--- src/rtl/scancode_pkg.sv ---
// Shared PS/2 Set-2 constants, key indices and encoder FSM states.
// Imported by the scan code encoder and by the matching key-flag decoder.
package scancode_pkg;

  localparam int NUM_KEYS = 4;

  localparam logic [7:0] SC_ENTER = 8'h5A;
  localparam logic [7:0] SC_SPACE = 8'h29;
  localparam logic [7:0] SC_ONE   = 8'h16;
  localparam logic [7:0] SC_TWO   = 8'h1E;
  localparam logic [7:0] SC_BREAK = 8'hF0;

  localparam logic [1:0] KEY_ENTER = 2'd0;
  localparam logic [1:0] KEY_SPACE = 2'd1;
  localparam logic [1:0] KEY_ONE   = 2'd2;
  localparam logic [1:0] KEY_TWO   = 2'd3;

  typedef enum logic [1:0] {
    IDLE   = 2'd0,
    PREFIX = 2'd1,
    CODE   = 2'd2
  } enc_state_e;

  function automatic logic [7:0] key_code(input logic [1:0] idx);
    logic [7:0] code;
    case (idx)
      KEY_ENTER: code = SC_ENTER;
      KEY_SPACE: code = SC_SPACE;
      KEY_ONE:   code = SC_ONE;
      default:   code = SC_TWO;
    endcase
    return code;
  endfunction

  // Lowest set bit wins; callers only use the result when some bit is set.
  function automatic logic [1:0] first_dirty(input logic [3:0] dirty);
    logic [1:0] idx;
    if (dirty[0])      idx = KEY_ENTER;
    else if (dirty[1]) idx = KEY_SPACE;
    else if (dirty[2]) idx = KEY_ONE;
    else               idx = KEY_TWO;
    return idx;
  endfunction

endpackage

--- src/rtl/scancode_typematic_timer.sv ---
// Typematic delay/period counter with a sticky "repeat due" flag.
// Only instantiated when SCANCODE_TYPEMATIC_EN is defined.
module typematic_timer #(
  parameter int REPEAT_DELAY  = 25_000_000,
  parameter int REPEAT_PERIOD = 5_000_000
) (
  input  logic clk,
  input  logic reset_n,
  input  logic start_delay,
  input  logic start_period,
  input  logic cancel,
  input  logic consume,
  output logic pending
);

  // Thresholds are two short of the nominal interval so that, after the
  // IDLE selection cycle and the CODE byte cycle, consecutive make transfers
  // land exactly REPEAT_DELAY / REPEAT_PERIOD cycles apart.
  localparam logic [31:0] DELAY_THR  = 32'((REPEAT_DELAY  > 2) ? REPEAT_DELAY  - 2 : 0);
  localparam logic [31:0] PERIOD_THR = 32'((REPEAT_PERIOD > 2) ? REPEAT_PERIOD - 2 : 0);

  logic [31:0] cnt_q, cnt_d;
  logic        active_q, active_d;
  logic        period_q, period_d;
  logic [31:0] thr;

  assign thr     = period_q ? PERIOD_THR : DELAY_THR;
  assign pending = active_q && (cnt_q >= thr);

  always_comb begin
    cnt_d    = cnt_q;
    active_d = active_q;
    period_d = period_q;
    if (start_delay || start_period) begin
      cnt_d    = '0;
      active_d = 1'b1;
      period_d = start_period;
    end else if (cancel || consume) begin
      active_d = 1'b0;
    end else if (active_q && !pending) begin
      cnt_d = cnt_q + 32'd1;
    end
  end

  always_ff @(posedge clk or negedge reset_n) begin
    if (!reset_n) begin
      cnt_q    <= '0;
      active_q <= 1'b0;
      period_q <= 1'b0;
    end else begin
      cnt_q    <= cnt_d;
      active_q <= active_d;
      period_q <= period_d;
    end
  end

endmodule

--- src/rtl/scancode_encoder.sv ---
// Per-key level to PS/2 Set-2 make/break byte encoder with ready/valid output.
// Define SCANCODE_TYPEMATIC_EN to add typematic repeat of the last made key.
module scancode_encoder
  import scancode_pkg::*;
#(
  parameter int REPEAT_DELAY  = 25_000_000,
  parameter int REPEAT_PERIOD = 5_000_000
) (
  input  logic       clk,
  input  logic       reset_n,
  input  logic [3:0] key_state,
  input  logic       tx_ready,
  output logic [7:0] scan_code,
  output logic       scan_code_ready,
  output logic       busy
);

  enc_state_e  state_q, state_d;
  logic [1:0]  idx_q, idx_d;
  logic        make_q, make_d;
  logic        rpt_q, rpt_d;
  logic [7:0]  code_q, code_d;
  logic [3:0]  reported_q, reported_d;

  logic [3:0]  dirty;
  logic [1:0]  sel_idx;
  logic        repeat_pending;
  logic [1:0]  rep_key;
  logic        rpt_select;

  assign dirty           = key_state ^ reported_q;
  assign sel_idx         = first_dirty(dirty);
  assign scan_code       = code_q;
  assign scan_code_ready = (state_q != IDLE);
  assign busy            = (state_q != IDLE);

  always_comb begin
    state_d    = state_q;
    idx_d      = idx_q;
    make_d     = make_q;
    rpt_d      = rpt_q;
    code_d     = code_q;
    reported_d = reported_q;
    rpt_select = 1'b0;
    case (state_q)
      IDLE: begin
        if (|dirty) begin
          idx_d  = sel_idx;
          make_d = key_state[sel_idx];
          rpt_d  = 1'b0;
          if (key_state[sel_idx]) begin
            state_d = CODE;
            code_d  = key_code(sel_idx);
          end else begin
            state_d = PREFIX;
            code_d  = SC_BREAK;
          end
        end else if (repeat_pending) begin
          idx_d      = rep_key;
          make_d     = 1'b1;
          rpt_d      = 1'b1;
          state_d    = CODE;
          code_d     = key_code(rep_key);
          rpt_select = 1'b1;
        end
      end
      PREFIX: begin
        if (tx_ready) begin
          state_d = CODE;
          code_d  = key_code(idx_q);
        end
      end
      CODE: begin
        if (tx_ready) begin
          state_d = IDLE;
          // A repeat only re-sends a held key, so the reported levels stay put.
          if (!rpt_q) reported_d[idx_q] = make_q;
        end
      end
      default: state_d = IDLE;
    endcase
  end

  always_ff @(posedge clk or negedge reset_n) begin
    if (!reset_n) begin
      state_q    <= IDLE;
      idx_q      <= '0;
      make_q     <= 1'b0;
      rpt_q      <= 1'b0;
      code_q     <= 8'h00;
      reported_q <= '0;
    end else begin
      state_q    <= state_d;
      idx_q      <= idx_d;
      make_q     <= make_d;
      rpt_q      <= rpt_d;
      code_q     <= code_d;
      reported_q <= reported_d;
    end
  end

`ifdef SCANCODE_TYPEMATIC_EN
  logic [1:0] rep_key_q, rep_key_d;
  logic       code_xfer;
  logic       make_xfer;
  logic       rpt_xfer;

  assign code_xfer = (state_q == CODE) && tx_ready;
  assign make_xfer = code_xfer && make_q && !rpt_q;
  assign rpt_xfer  = code_xfer && rpt_q;
  assign rep_key   = rep_key_q;

  always_comb begin
    rep_key_d = rep_key_q;
    if (make_xfer) rep_key_d = idx_q;
  end

  always_ff @(posedge clk or negedge reset_n) begin
    if (!reset_n) rep_key_q <= '0;
    else          rep_key_q <= rep_key_d;
  end

  // Releasing the rep key covers both cancel cases, since its break can
  // only be selected once its level is low.
  typematic_timer #(
    .REPEAT_DELAY (REPEAT_DELAY),
    .REPEAT_PERIOD(REPEAT_PERIOD)
  ) u_timer (
    .clk         (clk),
    .reset_n     (reset_n),
    .start_delay (make_xfer),
    .start_period(rpt_xfer),
    .cancel      (!key_state[rep_key_q]),
    .consume     (rpt_select),
    .pending     (repeat_pending)
  );
`else
  assign repeat_pending = 1'b0;
  assign rep_key        = 2'd0;
`endif

endmodule

--- config.mk ---
export PLATFORM = ihp-sg13g2
export DESIGN_NAME = scancode_encoder
export DESIGN_NICKNAME = d
export VERILOG_FILES = /design/src/rtl/scancode_pkg.sv /design/src/rtl/scancode_typematic_timer.sv /design/src/rtl/scancode_encoder.sv
export SDC_FILE = /design/constraint.sdc
export NUM_CORES = 1
export LEC_CHECK = 0
export BUFFER_PORTS_ARGS = -buffer_cell sg13g2_buf_2
export CAP_MARGIN = 20
export CORE_MARGIN = 20
export CORE_UTILIZATION = 35
export CTS_CLUSTER_SIZE = 5
export DETAILED_ROUTE_END_ITERATION = 12
export GPL_TIMING_DRIVEN = 0
export PLACE_DENSITY = 0.54
export SYNTH_ARGS = -nofsm -noshare
export SYNTH_HDL_FRONTEND = slang
export SYNTH_SLANG_ARGS = --single-unit
--- constraint.sdc ---
create_clock -name clk -period 1.1 [get_ports clk]
set_clock_uncertainty 0.1 [all_clocks]
set_input_delay 0.165 -clock clk [delete_from_list [all_inputs] [get_ports clk]]
set_output_delay 0.165 -clock clk [all_outputs]
set_load 0.03 [all_outputs]
== After elaboration in Yosys (flattened, before gate mapping) ==
Index checks and enable logic that the tools add are counted.
W data, S select, Z words.

* Multiplexer cells: 22
* Bitwise logic cells: 2
* Order comparisons: 3
* Reduce and logical (&&, ||, !) cells: 11
* Equality and inequality tests: 9

{| class="wikitable"
|+ Operator list
! kind !! number
|-
| $pmux W7 S3 || 2
|-
| $mux W8 || 3
|-
| $pmux W8 S2 || 1
|-
| $mux W2 || 7
|-
| $reduce_and A3 Y1 || 3
|-
| $eq A2 B1 Y1 const B || 3
|-
| $eq A2 B2 Y1 const B || 3
|-
| $logic_not A2 Y1 || 3
|-
| $lt A2 B3 Y1 const B || 2
|-
| $ne A2 B2 Y1 const B || 3
|-
| $pmux W2 S3 || 1
|-
| $mux W1 || 5
|-
| $bwmux W4 || 1
|-
| $reduce_bool A2 Y1 || 2
|-
| $reduce_or A4 Y1 || 1
|-
| $xor A4 B4 Y4 || 1
|-
| $bmux W1 S2 || 1
|-
| $demux W1 S2 || 1
|-
| $ge A2 B1 Y1 const B || 1
|-
| $reduce_and A2 Y1 || 1
|-
| $logic_and A1 B1 Y1 || 1
|-
| $not A1 Y1 || 1
|}

* Word-level logic and storage cells: 53
* Output and inout port bits: 10
* Input port bits: 7
* Bits in registers: 18

== Longest topological paths before layout ==
* Depth in word-level cells: 9
* Mapped depth: 6
* Depth with buffers taken out: 5

== Least setup slack after synthesis ==
No wires, ideal clock.

* Path type: register -> register
* From: reg reported_q[0]
* To: reg code_q[1] (netlist: scan_code[1])
* Slack: -0.094 ns
* Clock period less this slack: 1.194 ns
* Stages on the path, launching flop included: 6
* Data arrival time: 0.977 ns
* Library setup time: 0.117 ns
* Data required time: 0.883 ns
* Path buffers: 0
* Path through: dfrbpq_1 -> xor2_1 -> nor4_2 -> a221oi_1 -> and4_1 -> a21o_1

* Word-level cells in the longest chain between the ends: 7
* Elaborated cells between the ends (all ways): 14
* Those cells by class: eq/ne: 3; mux: 7; bitwise: 1; reduce/logical: 3

{| class="wikitable"
|+ Ends and longest elaborated chain
! what !! line !! RTL
|-
| from (decl) || scancode_encoder.sv:23 || <nowiki>logic [3:0] reported_q, reported_d;</nowiki>
|-
| from (signal assigned) || scancode_encoder.sv:98 || <nowiki>reported_q <= reported_d;</nowiki>
|-
| $xor A4 B4 Y4 (*) || scancode_encoder.sv:31 || <nowiki>assign dirty = key_state ^ reported_q;</nowiki>
|-
| $mux W2 || scancode_pkg.sv:38 || <nowiki>if (dirty[0]) idx = KEY_ENTER;</nowiki>
|-
| $eq A2 B2 Y1 (tied with other cells) || scancode_pkg.sv:26 || <nowiki>case (idx)</nowiki>
|-
| $pmux W7 S3 / $mux W1 (equally long branches) || scancode_pkg.sv:26, scancode_encoder.sv:51 ||
|-
| $mux W8 || scancode_encoder.sv:51 || <nowiki>if (key_state[sel_idx]) begin</nowiki>
|-
| $mux W8 || scancode_encoder.sv:47 || <nowiki>if (|dirty) begin</nowiki>
|-
| $pmux W8 S2 || scancode_encoder.sv:45 || <nowiki>case (state_q)</nowiki>
|-
| to (signal assigned) || scancode_encoder.sv:97 || <nowiki>code_q <= code_d;</nowiki>
|-
| to (decl) || scancode_encoder.sv:22 || <nowiki>logic [7:0] code_q, code_d;</nowiki>
|}

Every way passes the cells marked *; elsewhere a longest branch is shown, timed or not. The select of a mux whose other input is x is not followed.
A chain may end at the register's enable or synchronous reset.

== Final worst setup path ==
* From: reg reported_q[1]
* To: reg code_q[1] (netlist: scan_code[1])

* Word-level cells in the longest chain between the ends: 8
* Elaborated cells between the ends (all ways): 15
* Those cells by class: eq/ne: 3; mux: 8; bitwise: 1; reduce/logical: 3

{| class="wikitable"
|+ Ends and longest elaborated chain
! what !! line !! RTL
|-
| $xor A4 B4 Y4 (*) || scancode_encoder.sv:31 ||
|-
| $mux W2 || scancode_pkg.sv:39 || <nowiki>else if (dirty[1]) idx = KEY_SPACE;</nowiki>
|-
| $mux W2 || scancode_pkg.sv:38 ||
|-
| $eq A2 B2 Y1 (tied with other cells) || scancode_pkg.sv:26 ||
|-
| $pmux W7 S3 / $mux W1 (equally long branches) || scancode_pkg.sv:26, scancode_encoder.sv:51 ||
|-
| $mux W8 || scancode_encoder.sv:51 ||
|-
| $mux W8 || scancode_encoder.sv:47 ||
|-
| $pmux W8 S2 || scancode_encoder.sv:45 ||
|}

Marked as above.

==> flow_summary.toml <==
[worst_hold_path]
min_to = "state_q[0]"
min_path_cells = 2
min_from = "tx_ready"
hold_class = "input pin to register"

[cells_and_area]
fillers = 301
drive_above_1_share = 0.250
regArea_um2 = 842
antenna_cells = 0
area_delta_synth_final_pct = 26.2
fin_nets = 158
multi_input_area_um2 = 860

[synth]
synth_top_area_share = 0.483
synthCells = 106
syn_area_mm2 = 0.00173
synth-simple-area-share = 0.259
syn_area_per_cell_um2 = 16.3
synth_xor_area_frac = 0.0421
syn-num-nets = 113
synth_area_leaders = "dfrbpq_1 48%, a21o_1 4.4%, mux2_1 4.2%, nand2b_1 4.2%, nor3_1 4.2%"
synth_compound_area_frac = 0.125
synth_warnings = 1
synth-seq-area-share = 0.483
synth.area.mux_share = 0.0536
ys_ff_latch = 17
synth_comb_area_leader = "simple AND/OR/NAND/NOR gates"
synth-main-ff-cell = "dfrbpq_1"
ys_types = 26
yosysTopAreaCell = "dfrbpq_1"

[run_status]
failed_checks = "setup timing"
status = "complete, but fails checks"

[global_routing]
grt_pass1_vias = 938
gr-usage-all-layers = 0.0420
grt_pass1_wl_um = 5490
antenna_found_initial = 0
grt_start_max_net_pins = 9
overflow = 0

[sta]
whs_ps = 32.9
rsz0062_at_grt = "yes"
drv_fanout = 0
fin_crit_sh = 1.06
fmax_ghz = 0.856
fin_crit_ps = 1170
setup_violations = 10
setup_slack_ps = -68.9
maxSlewHeadroom = 0.906
hold_viol = 0
worst_pin_slew_ps = 236
drv_slew = 0

[detailed_routing]
wirelength_metal2_um = 1760
ant_nets = 0
vias = 873
drt_first_pass_iters = 4
drc = 0
metal4_length_um = 116
initialDrtViolationCount = 51
finalWirelength_um = 3490
detailroute.wirelength.metal3_um = 1610
avgViaCountPerCell = 5.74
wl_per_cell_um = 22.9

[placed_design]
hpwlAfterDp_um = 2450
port-buffer-count = 16
place_congestion = 0.492

[clocking]
path_clk_slew_ps = 40
clkLatencyLatePin_ps = 190
h-tree-depth = 2
cts_tree = "done"
hold_buffers = 0
cts_sinks = 17
root_buffer = "buf_4"
clock_tree.buffer_depth = 2
cts-buffers-inserted = 5

[setup_path]
r2r_cells = 6
critical-path-max-stage-delay_ps = 200
r2r_setup_slack_ps = -70
critPathArrivalTime_ps = 1140
cp_cell_sequence = "xor2_1, nor4_2, a21o_1, buf_2, buf_8, a21o_1"
timing.rr.start = "reported_q[1]"
reg2reg_to = "scan_code[1]"
crit_slowest_cell = "dfrbpq_2"
cp.required_ps = 1070
criticalPathCategory = "register to register"
cp-end-kind = "register"
path_max_fanout = 8
cp-start-kind = "register"
path_common_cell = "a21o_1"

[power_and_ir_drop]
finalPower_mw = 3.21
p_leak_nw = 148
power_density_mw_per_mm2 = 1470
ir_drop_v = 0.0137

[die]
die_y_um = 110
core-area_mm2 = 0.00447
fp-row-count = 17
taps = 0
start_util = 0.386
die_x_um = 110
die-area_mm2 = 0.0121
ios = 17

[job]
maxCapViolCount = 0
power breakdown:
part | internal [mW] | switching [mW]
logic | 0.677 | 0.755
registers | 1.28 | 0.164
clock network | 0.175 | 0.151
state kept, by name, indices dropped and copies added, names as in the netlist:
name,cells
scan_code,8
idx_q,2
reported_q,4
make_q,1
state_q,2
cell type report:
class                           instances  area share
Timing Repair Buffer                   38       0.148
Inverter                                9      0.0225
Multi-Input combinational cell         78       0.395
Sequential cell                        17       0.387
Clock buffer                            5      0.0333
Buffer                                  2     0.00750
Clock inverter                          3     0.00750
metal layers:
metal	track usage	vias to the layer above	part of all wire
Metal1	-	470	-
Metal2	0.0998	384	0.51
Metal3	0.0715	19	0.46
Metal4	0	0	0.033
Metal5	0	-	0
logic make-up after synthesis:
logic type / Yosys count
AOI/OAI and AO/OA: 20
xor gates and xnor gates: 5
buffers and inverters: 11
DFF: 17
muxes: 5
and+or+nand+nor: 48
how the worst max path moves through the flow:
stage                        startpoint            to  slack, ps  cells past startpoint
after CTS                 reported_q[3]  scan_code[1]        -60                      6
after global routing      reported_q[1]  scan_code[1]       -150                      6
after global placement     key_state[0]  scan_code[1]       -210                      6
after detailed placement   key_state[1]  scan_code[1]       -300                      7
final                     reported_q[1]  scan_code[1]        -70                      6
after floorplan           reported_q[0]  scan_code[1]        -30                      5
repair_timing:
item | in CTS | in global routing
endpoints found under the hold margin | 0 | 0
endpoints found under the setup margin | 12 | 14
setup buffers | 10 | 9
resized for setup | 7 | 6
pin swaps | 17 | 8
through the flow:
step | setup WS (ps) | cell area [µm²] | setup TNS [ps] | instances | util
after floorplan | -25.4 | 1730 | -25.4 | 106 | -
after global placement | -208 | 1880 | -1480 | 122 | 0.419
after detailed placement | -297 | 1900 | -2230 | 125 | 0.424
after CTS | -61.2 | 2090 | -321 | 143 | 0.467
after global routing | -148 | 2180 | -1280 | 152 | 0.487
final | -68.9 | 2180 | -429 | 152 | 0.487
synthesized netlist by cell type (2+ instances only):
cell type  instances
xor2_1             4
nand3_1            4
nor3_1             8
nand2b_1           8
nor2_1             4
a21oi_1            4
dfrbpq_1          17
nand2_1            7
inv_1              9
and2_1             5
and3_1             2
a21o_1             6
a22oi_1            4
mux2_1             4
o21ai_1            5
nor2b_1            5
worst max-delay path, delay by kind of cell, from the launching register on:
| family | cells | cell delay [ps] |
|---|---|---|
| and+or+nand+nor | 1 | 200 |
| AOI/OAI and AO/OA | 2 | 250 |
| DFF | 1 | 200 |
| xor gates and xnor gates | 1 | 120 |
| buffers and inverters | 2 | 190 |
layout by cell type (no fill, tap or decap), types with 2 or more instances in the layout:
master    count
xor2_1        4
buf_1        22
a21oi_1       4
inv_1        12
and3_1        2
buf_4         5
a22oi_1       4
dfrbpq_1     12
a21o_1        6
nand2_2       2
nor2_1        3
nand2_1       5
nand2b_1      7
nor3_1        7
and2_1        4
dfrbpq_2      5
nand3_1       4
o21ai_1       5
buf_2        17
nor2b_2       2
nor2b_1       3
mux2_1        4
No activity file was read; power rests on OpenSTA's default activity.
